<file path="src/rtl/ray_core_dispatcher.sv">
// ray_core_dispatcher: walks the framebuffer in raster order and issues one
// pixel at a time to a single RayCore over the strobe/state handshake, then
// waits for a fresh vertical-blanking window before starting the next frame.
// Optional per-pixel watchdog: define RAYCORE_WATCHDOG_EN.
package ray_core_pkg;
    typedef enum logic [2:0] {
        RCS_Init,
        RCS_SetupRay,
        RCS_Trace,
        RCS_Shade,
        RCS_Done
    } RayCoreState;
endpackage

module ray_core_dispatcher
    import ray_core_pkg::*;
#(
    parameter int FB_WIDTH        = 320,
    parameter int FB_HEIGHT       = 240,
    parameter int COORD_W         = 11,
    parameter int WATCHDOG_CYCLES = 65535
) (
    input  logic               clk,
    input  logic               reset,
    input  logic               render_en,
    input  logic               vsync,
    input  RayCoreState        core_state,
    output logic               strobe,
    output logic [COORD_W-1:0] x,
    output logic [COORD_W-1:0] y,
    output logic               frame_start,
    output logic               frame_flip,
    output logic               frame_done,
    output logic               busy,
    output logic               timeout,
    output logic [15:0]        timeout_count
);
    typedef enum logic [1:0] {S_INIT, S_ACK, S_WAIT, S_VSYNC} DispState;

    localparam logic [COORD_W-1:0] X_LAST = COORD_W'(FB_WIDTH - 1);
    localparam logic [COORD_W-1:0] Y_LAST = COORD_W'(FB_HEIGHT - 1);

    DispState           state, stateNext;
    logic               armed, armedNext;
    logic [COORD_W-1:0] xNext, yNext;
    logic               strobeNext, frameStartNext, frameDoneNext, flipNext;
    logic               pixelDone;  // current pixel finished (core Done or watchdog skip)
    logic               wdHit;
    logic               coreIdle;

    // Init/Done are the only states in which the core can take a new pixel
    assign coreIdle = (core_state == RCS_Init) || (core_state == RCS_Done);

`ifdef RAYCORE_WATCHDOG_EN
    logic [15:0] wdCnt;

    // Fires on the cycle the counter would step onto the limit, so the skip
    // strobe lands exactly WATCHDOG_CYCLES cycles after the stuck strobe.
    assign wdHit = ((state == S_ACK) || (state == S_WAIT)) &&
                   (wdCnt == 16'(WATCHDOG_CYCLES - 1));

    // Per-pixel cycle counter, skip pulse and saturating skip tally
    always_ff @(posedge clk or posedge reset) begin
        if (reset) begin
            wdCnt         <= '0;
            timeout       <= 1'b0;
            timeout_count <= '0;
        end else begin
            timeout <= wdHit;
            if (wdHit && (timeout_count != 16'hFFFF))
                timeout_count <= timeout_count + 16'd1;
            if (strobeNext)
                wdCnt <= '0;
            else if ((state == S_ACK) || (state == S_WAIT))
                wdCnt <= wdCnt + 16'd1;
        end
    end
`else
    // No watchdog: the limit has no effect and the dispatcher waits forever
    assign wdHit         = 1'b0;
    assign timeout       = 1'b0;
    assign timeout_count = 16'(WATCHDOG_CYCLES) & 16'h0000;
`endif

    // Next-state and next-output decode
    always_comb begin
        stateNext      = state;
        armedNext      = armed;
        xNext          = x;
        yNext          = y;
        strobeNext     = 1'b0;
        frameStartNext = 1'b0;
        frameDoneNext  = 1'b0;
        flipNext       = frame_flip;
        pixelDone      = 1'b0;
        case (state)
            S_INIT: begin
                if (render_en && (core_state == RCS_Init)) begin
                    xNext          = '0;
                    yNext          = '0;
                    strobeNext     = 1'b1;
                    frameStartNext = 1'b1;
                    stateNext      = S_ACK;
                end
            end
            S_ACK: begin
                // A Done still visible here belongs to the previous pixel
                if (wdHit)
                    pixelDone = 1'b1;
                else if (!coreIdle)
                    stateNext = S_WAIT;
            end
            S_WAIT: begin
                pixelDone = (core_state == RCS_Done) || wdHit;
            end
            S_VSYNC: begin
                // Arm on the high phase so a frame starts only on a fresh low
                if (vsync)
                    armedNext = 1'b1;
                if (armed && !vsync && render_en && coreIdle) begin
                    armedNext      = 1'b0;
                    flipNext       = ~frame_flip;
                    xNext          = '0;
                    yNext          = '0;
                    strobeNext     = 1'b1;
                    frameStartNext = 1'b1;
                    stateNext      = S_ACK;
                end
            end
            default: stateNext = S_INIT;
        endcase

        if (pixelDone) begin
            if ((x == X_LAST) && (y == Y_LAST)) begin
                frameDoneNext = 1'b1;
                armedNext     = 1'b0;
                stateNext     = S_VSYNC;
            end else begin
                if (x == X_LAST) begin
                    xNext = '0;
                    yNext = y + 1'b1;
                end else begin
                    xNext = x + 1'b1;
                end
                strobeNext = 1'b1;
                stateNext  = S_ACK;
            end
        end
    end

    // State register and registered outputs
    always_ff @(posedge clk or posedge reset) begin
        if (reset) begin
            state       <= S_INIT;
            armed       <= 1'b0;
            strobe      <= 1'b0;
            x           <= '0;
            y           <= '0;
            frame_start <= 1'b0;
            frame_flip  <= 1'b0;
            frame_done  <= 1'b0;
            busy        <= 1'b0;
        end else begin
            state       <= stateNext;
            armed       <= armedNext;
            strobe      <= strobeNext;
            x           <= xNext;
            y           <= yNext;
            frame_start <= frameStartNext;
            frame_flip  <= flipNext;
            frame_done  <= frameDoneNext;
            busy        <= (stateNext == S_ACK) || (stateNext == S_WAIT);
        end
    end
endmodule
</file>
<file path="config.mk">
export PLATFORM = ihp-sg13g2
export DESIGN_NAME = ray_core_dispatcher
export DESIGN_NICKNAME = d
export VERILOG_FILES = /design/src/rtl/ray_core_dispatcher.sv
export SDC_FILE = /design/constraint.sdc
export NUM_CORES = 1
export LEC_CHECK = 0
export ABC_CLOCK_PERIOD_IN_PS = 1100
export BUFFER_PORTS_ARGS = -buffer_cell sg13g2_buf_2
export CAP_MARGIN = 10
export CORE_MARGIN = 20
export CORE_UTILIZATION = 48
export DETAILED_ROUTE_END_ITERATION = 10
export GPL_ROUTABILITY_DRIVEN = 0
export PLACE_DENSITY = 0.78
export REMOVE_ABC_BUFFERS = 1
export SETUP_SLACK_MARGIN = 0.1
export SLEW_MARGIN = 20
export SYNTH_ARGS = -nofsm -noshare
export SYNTH_HDL_FRONTEND = slang
export SYNTH_SLANG_ARGS = --single-unit
</file>
<file path="constraint.sdc">
create_clock -name clk -period 1.1 [get_ports clk]
set_input_delay 0.11 -clock clk [delete_from_list [all_inputs] [get_ports clk]]
set_output_delay 0.11 -clock clk [all_outputs]
set_load 0.02 [all_outputs]
</file>
==> impl_metrics.py, run 1 <==
metrics = {
    "run_status": {
        "status": "finished, violations left",
        "violations": "setup timing",
    },
    "synthesis": {
        "syn_area_um2": 2992,
        "yosysSeqAreaShare_pct": 49.12,
        "ys_warn_count": 1,
        "yosys_register_bits": 30,
        "syn_inst": 190,
        "syn_avg_cell_area_um2": 15.75,
        "synth.distinct_cells": 36,
    },
    "power": {
        "p_leak_nw": 138.4,
        "fin_total_pwr_mw": 3.260,
        "p_int_mw": 2.447,
        "p_sw_mw": 0.8125,
        "p_sw_share_pct": 24.92,
        "p_clk_share_pct": 16.8,
        "seqPwrFrac_pct": 57.1,
        "ir_drop_uv": 7752,
        "power.density_nw_per_um2": 793.6,
        "combPwrFrac_pct": 26.1,
    },
    "sta": {
        "maxSlewViolCount": 0,
        "setup_ws_ns": -0.1404,
        "hold_viol_final": 0,
        "maxSlewHeadroom_pct": 91.51,
        "skew_ns": 0.005461,
        "setup_viol": 23,
        "rsz0062_at_grt": "true",
        "drv_fanout": 0,
        "fmax_mhz": 806.2,
        "period_minus_slack_ns": 1.240,
        "tightest_slew_ns": 0.2130,
        "min_period_over_period_pct": 112.8,
        "tns_ns": -1.631,
    },
    "grt": {
        "antenna_found_initial": 0,
        "grt_use_metal4_pct": 0,
        "grt_pass1_vias": 1655,
        "grtUsageTotal_pct": 6.900,
        "grt_max_degree": 9,
        "overflow": 0,
        "grt_pass1_wl_um": 10620,
        "use_metal2_pct": 18.98,
        "top_usage_layer": "Metal2",
        "use_metal3_pct": 9.842,
    },
    "clock_network": {
        "cts_buffer_depth": 2,
        "path_clk_slew_ns": 0.04,
        "cts_buffers": 9,
        "cts.sinks": 30,
        "cts_tree": "done",
        "root_buffer": "buf_4",
        "clkLatencyLatePin_ns": 0.22,
        "htreeDepth": 3,
    },
    "floorplan": {
        "dieArea_um2": 14150,
        "die_x_um": 119.0,
        "core_um2": 5951,
        "die_h_um": 119.0,
        "io_pins": 51,
        "rows": 20,
        "tap_cells": 0,
        "initial_core_util_pct": 50.27,
    },
    "final_layout": {
        "layout_common_cells": "buf_1 (55), buf_2 (51), dfrbpq_1 (28)",
        "n_antenna_cell": 0,
        "drive_gt1_share_pct": 29.51,
        "final_common_cell": "buf_1",
        "nNetsFinal": 312,
        "syn2layout_area_growth_pct": 37.30,
    },
    "setup_path": {
        "cp-end-kind": "register",
        "crit_arrival_ns": 1.33,
        "cp_data_required_time_ns": 1.19,
        "cp-start-kind": "register",
        "critical_path_class": "reg -> reg",
        "path_max_fanout": 5,
    },
    "routing": {
        "post_drt_wl_per_cell_um": 22.55,
        "first_pass_iters": 4,
        "ant_nets": 0,
        "drcViolationCount": 0,
        "drtIter0Drc": 78,
        "vias_per_cell": 5.449,
        "vias": 1662,
        "routed_wl_um": 6877,
    },
    "hold_path": {
        "holdCritPathClass": "in -> reg",
    },
    "place": {
        "hpwlAfterDp_um": 5091,
        "io_buffers": 33,
    },
    "flow_run": {
        "drv_cap": 0,
    },
}
repair_timing:
| action | in CTS | in global routing |
|---|---|---|
| hold buffers | 0 | 0 |
| setup endpoints to repair | 28 | 29 |
| pin swaps | 18 | 11 |
| gates resized for setup | 16 | 22 |
| setup buffers | 13 | 4 |
per-stage QoR:
stage	area, µm²	setup slack, ns	instances	util, %	hold WS (ns)
6_report	4108	-0.1404	305	69.02	0.1078
5_1_grt	4108	-0.1665	305	69.02	0.1079
4_1_cts	3992	-0.02978	301	67.07	0.09122
3_5_place_dp	3689	-0.09963	277	61.98	0.2711
3_3_place_gp	3689	-0.06552	277	61.98	0.2645
2_1_floorplan	2914	-0.1333	183	-	0.2292
registers in the layout, indices dropped and copies added (netlist names):
register     count
y               11
strobe           1
x               11
armed            1
frame_flip       1
state            2
frame_done       1
frame_start      1
busy             1
power groups by stage:
stage	clock network [mW]	registers, mW	logic [mW]
after floorplan	0	2.04	0.259
after global placement	0	1.87	0.766
after detailed placement	0	1.88	0.780
after CTS	0.553	1.86	0.824
after global routing	0.592	1.88	0.948
final	0.548	1.86	0.851
cells by family after synthesis:
logic type             synth area share [%]
AO/OA/AOI/OAI                         12.31
multiplexers                          1.213
flip-flops                            49.12
AND/OR/NAND/NOR                       26.87
other                                0.2426
buffers and inverters                 8.308
XOR/XNOR                              1.941
layout make-up:
cell class / count / area (µm²)
fill: 296 / 1843
timing repair buffer: 111 / 961.6
clock buffer: 9 / 130.6
sequential: 30 / 1473
clock inverter: 2 / 10.89
tie: 17 / 123.4
multi-input combinational: 126 / 1352
inverter: 10 / 56.25
Yosys cell counts:
library cell / count / area [µm²]
or3_1: 2 / 25.40
nand3_1: 9 / 81.65
buf_4: 1 / 14.52
and2_1: 6 / 54.43
dfrbpq_1: 30 / 1470
buf_2: 2 / 18.14
nand3b_1: 4 / 50.80
nor4_1: 2 / 21.77
xor2_1: 2 / 29.03
and4_2: 1 / 16.33
buf_8: 1 / 23.59
or2_2: 1 / 10.89
or2_1: 3 / 27.22
nor2b_1: 1 / 9.072
nand2_1: 13 / 94.35
nor4_2: 1 / 21.77
xnor2_1: 2 / 29.03
nor3_2: 1 / 16.33
nor2_2: 1 / 10.89
or4_1: 1 / 14.52
nor3_1: 11 / 99.79
o21ai_1: 15 / 136.1
nor2_1: 11 / 79.83
a21oi_1: 13 / 117.9
nand4_1: 7 / 76.20
mux2_1: 2 / 36.29
nand2_2: 1 / 10.89
buf_1: 19 / 137.9
nand2b_1: 3 / 27.22
a22oi_1: 2 / 21.70
tielo: 1 / 7.258
and4_1: 2 / 29.03
and3_1: 2 / 25.40
a21o_1: 5 / 63.50
a221oi_1: 2 / 29.03
inv_1: 10 / 54.43
critical path, cell delays in order, from the launching register on:
cell and delay, ns:
dfrbpq_1 0.19, and4_2 0.20, nand4_1 0.20, or3_2 0.28
buf_1 0.09, and2_2 0.09, nor3_2 0.08
routing by layer:
layer   vias up  wire [µm]
Metal1      894          -
Metal2      725       3878
Metal3       43       2812
Metal4        0        186
Metal5        -          0
worst paths after layout:
kind                                             start                endpoint  slack (ns)  cells past startpoint
worst max-delay path                    y[3]$_DFF_PP0_          x[1]$_DFF_PP0_       -0.14                      6
worst min-delay path                             vsync         armed$_DFF_PP0_        0.11                      3
worst max register to register          y[3]$_DFF_PP0_          x[1]$_DFF_PP0_       -0.14                      6
worst min register to register  frame_flip$_DFFE_PP0P_  frame_flip$_DFFE_PP0P_        0.28                      1
max in group asynchronous                        reset          x[7]$_DFF_PP0_        0.59                      3
min in group asynchronous                        reset          y[3]$_DFF_PP0_        0.24                      2
(Power assumes the default switching activity.)
==> inputs of run 2 (changes only) <==
--- a/config.mk
+++ b/config.mk
@@ -5,14 +5,14 @@
 export SDC_FILE = /design/constraint.sdc
 export NUM_CORES = 1
 export LEC_CHECK = 0
-export ABC_CLOCK_PERIOD_IN_PS = 1100
+export ABC_CLOCK_PERIOD_IN_PS = 1170
 export BUFFER_PORTS_ARGS = -buffer_cell sg13g2_buf_2
 export CAP_MARGIN = 10
 export CORE_MARGIN = 20
-export CORE_UTILIZATION = 48
+export CORE_UTILIZATION = 50
 export DETAILED_ROUTE_END_ITERATION = 10
 export GPL_ROUTABILITY_DRIVEN = 0
-export PLACE_DENSITY = 0.78
+export PLACE_DENSITY = 0.77
 export REMOVE_ABC_BUFFERS = 1
 export SETUP_SLACK_MARGIN = 0.1
 export SLEW_MARGIN = 20
==> constraint.sdc (replaced) <==
create_clock -name clk -period 1.17 [get_ports clk]
set_input_delay 0.117 -clock clk [delete_from_list [all_inputs] [get_ports clk]]
set_output_delay 0.117 -clock clk [all_outputs]
set_load 0.02 [all_outputs]
==> run 2 against run 1 <==
The flow still finishes with violations (setup timing). Power decreased by 4.5%. First-iteration DRC count increased by 79%. Fmax increased by 2.9%. Flip-flop and latch count unchanged. Setup slack improved by 0.11 ns. Non-clock buffer count decreased by 3. Sequential share of layout area decreased by 0.22 points. Largest cell class unchanged.
==> impl_metrics.py, run 2 (same netlist as run 1, synthesis figures left out) <==
metrics = {
    "sta": {
        "rsz0062_at_grt": "true",
        "skew_ns": 0.007941,
        "hold_viol_final": 0,
        "fmax_mhz": 829.9,
        "drv_fanout": 0,
        "maxSlewHeadroom_pct": 90.10,
        "period_minus_slack_ns": 1.205,
        "holdWs_ns": 0.1052,
        "setup_ws_ns": -0.03498,
        "min_period_over_period_pct": 103.0,
        "setup_viol": 6,
        "tns_ns": -0.08768,
        "maxSlewViolCount": 0,
        "tightest_slew_ns": 0.2483,
    },
    "setup_path": {
        "cp_data_required_time_ns": 1.27,
        "path_max_fanout": 5,
        "cp-end-kind": "register",
        "crit_arrival_ns": 1.31,
        "critical_path_class": "reg -> reg",
        "cp-start-kind": "register",
    },
    "clock_network": {
        "root_buffer": "buf_4",
        "path_clk_slew_ns": 0.04,
        "cts_buffer_depth": 2,
        "cts.sinks": 30,
        "cts_tree": "done",
        "htreeDepth": 3,
        "cts_buffers": 9,
        "postCtsHoldBufs": 0,
        "clkLatencyLatePin_ns": 0.22,
    },
    "power": {
        "fin_total_pwr_mw": 3.113,
        "ir_drop_uv": 8187,
        "power.density_nw_per_um2": 754.1,
        "p_leak_nw": 112.7,
    },
    "final_layout": {
        "multiInputGateArea_um2": 1370,
        "nNetsFinal": 309,
        "layout_common_cells": "buf_1 (56), buf_2 (46), dfrbpq_1 (29)",
        "post-route-util_pct": 74.84,
        "ff_latch_area_um2": 1471,
        "syn2layout_area_growth_pct": 37.96,
        "fillers": 248,
        "fin_cells": 302,
        "n_antenna_cell": 0,
        "drive_gt1_share_pct": 29.80,
        "final_common_cell": "buf_1",
        "reg_top3": "x: 11 flops, y: 11 flops, state: 2 flops",
    },
    "floorplan": {
        "core_um2": 5516,
        "die_h_um": 117.4,
        "rows": 19,
        "io_pins": 51,
        "die_x_um": 117.4,
        "tap_cells": 0,
        "initial_core_util_pct": 54.24,
        "dieArea_um2": 13770,
    },
    "routing": {
        "drtIter0Drc": 140,
        "vias_per_cell": 5.719,
        "routed_wl_um": 7221,
        "first_pass_iters": 4,
        "vias": 1727,
        "ant_nets": 0,
        "drcViolationCount": 0,
        "post_drt_wl_per_cell_um": 23.91,
    },
    "place": {
        "hpwlAfterDp_um": 4974,
        "io_buffers": 33,
        "dp.cells": 270,
    },
    "grt": {
        "grt_pass1_wl_um": 10470,
        "antenna_found_initial": 0,
        "grtUsageTotal_pct": 7.034,
        "overflow": 0,
        "grt_max_degree": 9,
        "grt_pass1_vias": 1645,
    },
    "flow_run": {
        "drv_cap": 0,
    },
    "run_status": {
        "status": "finished, violations left",
        "violations": "setup timing",
    },
    "hold_path": {
        "holdCritPathClass": "in -> reg",
    },
}
run 2: cell count changes in the layout (fill, tap and decap cells not counted), moves of 2 or more:
| cell | before | now |
|---|---|---|
| buf_2 | 51 | 46 |
| buf_8 | 3 | 6 |
| a21oi_1 | 9 | 7 |
| a21oi_2 | 4 | 6 |
| buf_4 | 11 | 9 |
| nand2_1 | 11 | 9 |
| nand2_2 | 3 | 5 |
run 2: path summary, 6_finish.rpt:
path | slack (ns) | cells past startpoint | from | end
setup / recovery | -0.03 | 7 | y[3]$_DFF_PP0_ | y[10]$_DFF_PP0_
hold / removal | 0.11 | 3 | vsync | armed$_DFF_PP0_
setup reg to reg | -0.03 | 7 | y[3]$_DFF_PP0_ | y[10]$_DFF_PP0_
hold reg to reg | 0.28 | 1 | frame_flip$_DFFE_PP0P_ | frame_flip$_DFFE_PP0P_
max in group asynchronous | 0.61 | 3 | reset | frame_start$_DFF_PP0_
min in group asynchronous | 0.27 | 2 | reset | frame_flip$_DFFE_PP0P_
run 2: where the power goes:
part	switching (mW)	internal [mW]
combinational	0.494	0.332
sequential	0.0654	1.69
clock	0.247	0.286
run 2: layout make-up:
class / count / share of cell area, %
repair buffers: 108 / 23.38
flip-flops and latches: 30 / 35.65
tie cells: 17 / 2.989
clock inverters: 2 / 0.2637
inverters: 10 / 1.363
multi-input cells: 126 / 33.19
clock buffers: 9 / 3.165
run 2: critical path, stage by stage, from the launching register on:
cell and delay [ns]:
dfrbpq_1 0.18, and4_2 0.19, buf_1 0.10, buf_8 0.08
and3_1 0.14, and4_2 0.21, nand2_2 0.06, mux2_1 0.13
run 2: repair_timing:
| item | 4_1_cts | 5_1_grt |
|---|---|---|
| endpoints found under the setup margin | 25 | 27 |
| setup buffers | 10 | 11 |
| pin swaps | 19 | 16 |
| endpoints found under the hold margin | 0 | 0 |
| gates resized for setup | 14 | 28 |
run 2: stage by stage:
| stage | worst slack, ns | area, µm² |
|---|---|---|
| final | -0.03498 | 4128 |
| after floorplan | -0.06332 | 2914 |
| after detailed placement | -0.03243 | 3625 |
| after global routing | -0.1083 | 4128 |
| after global placement | -0.02326 | 3625 |
| after CTS | 0.01462 | 3910 |
run 2: metal layers:
metal | up-vias | wire [µm] | global-route usage, % | part of all wire (%)
Metal1 | 879 | - | - | -
Metal2 | 774 | 3645 | 17.98 | 50
Metal3 | 72 | 3116 | 11.03 | 43
Metal4 | 2 | 442 | 0 | 6.1
Metal5 | - | 17 | 0 | 0.24
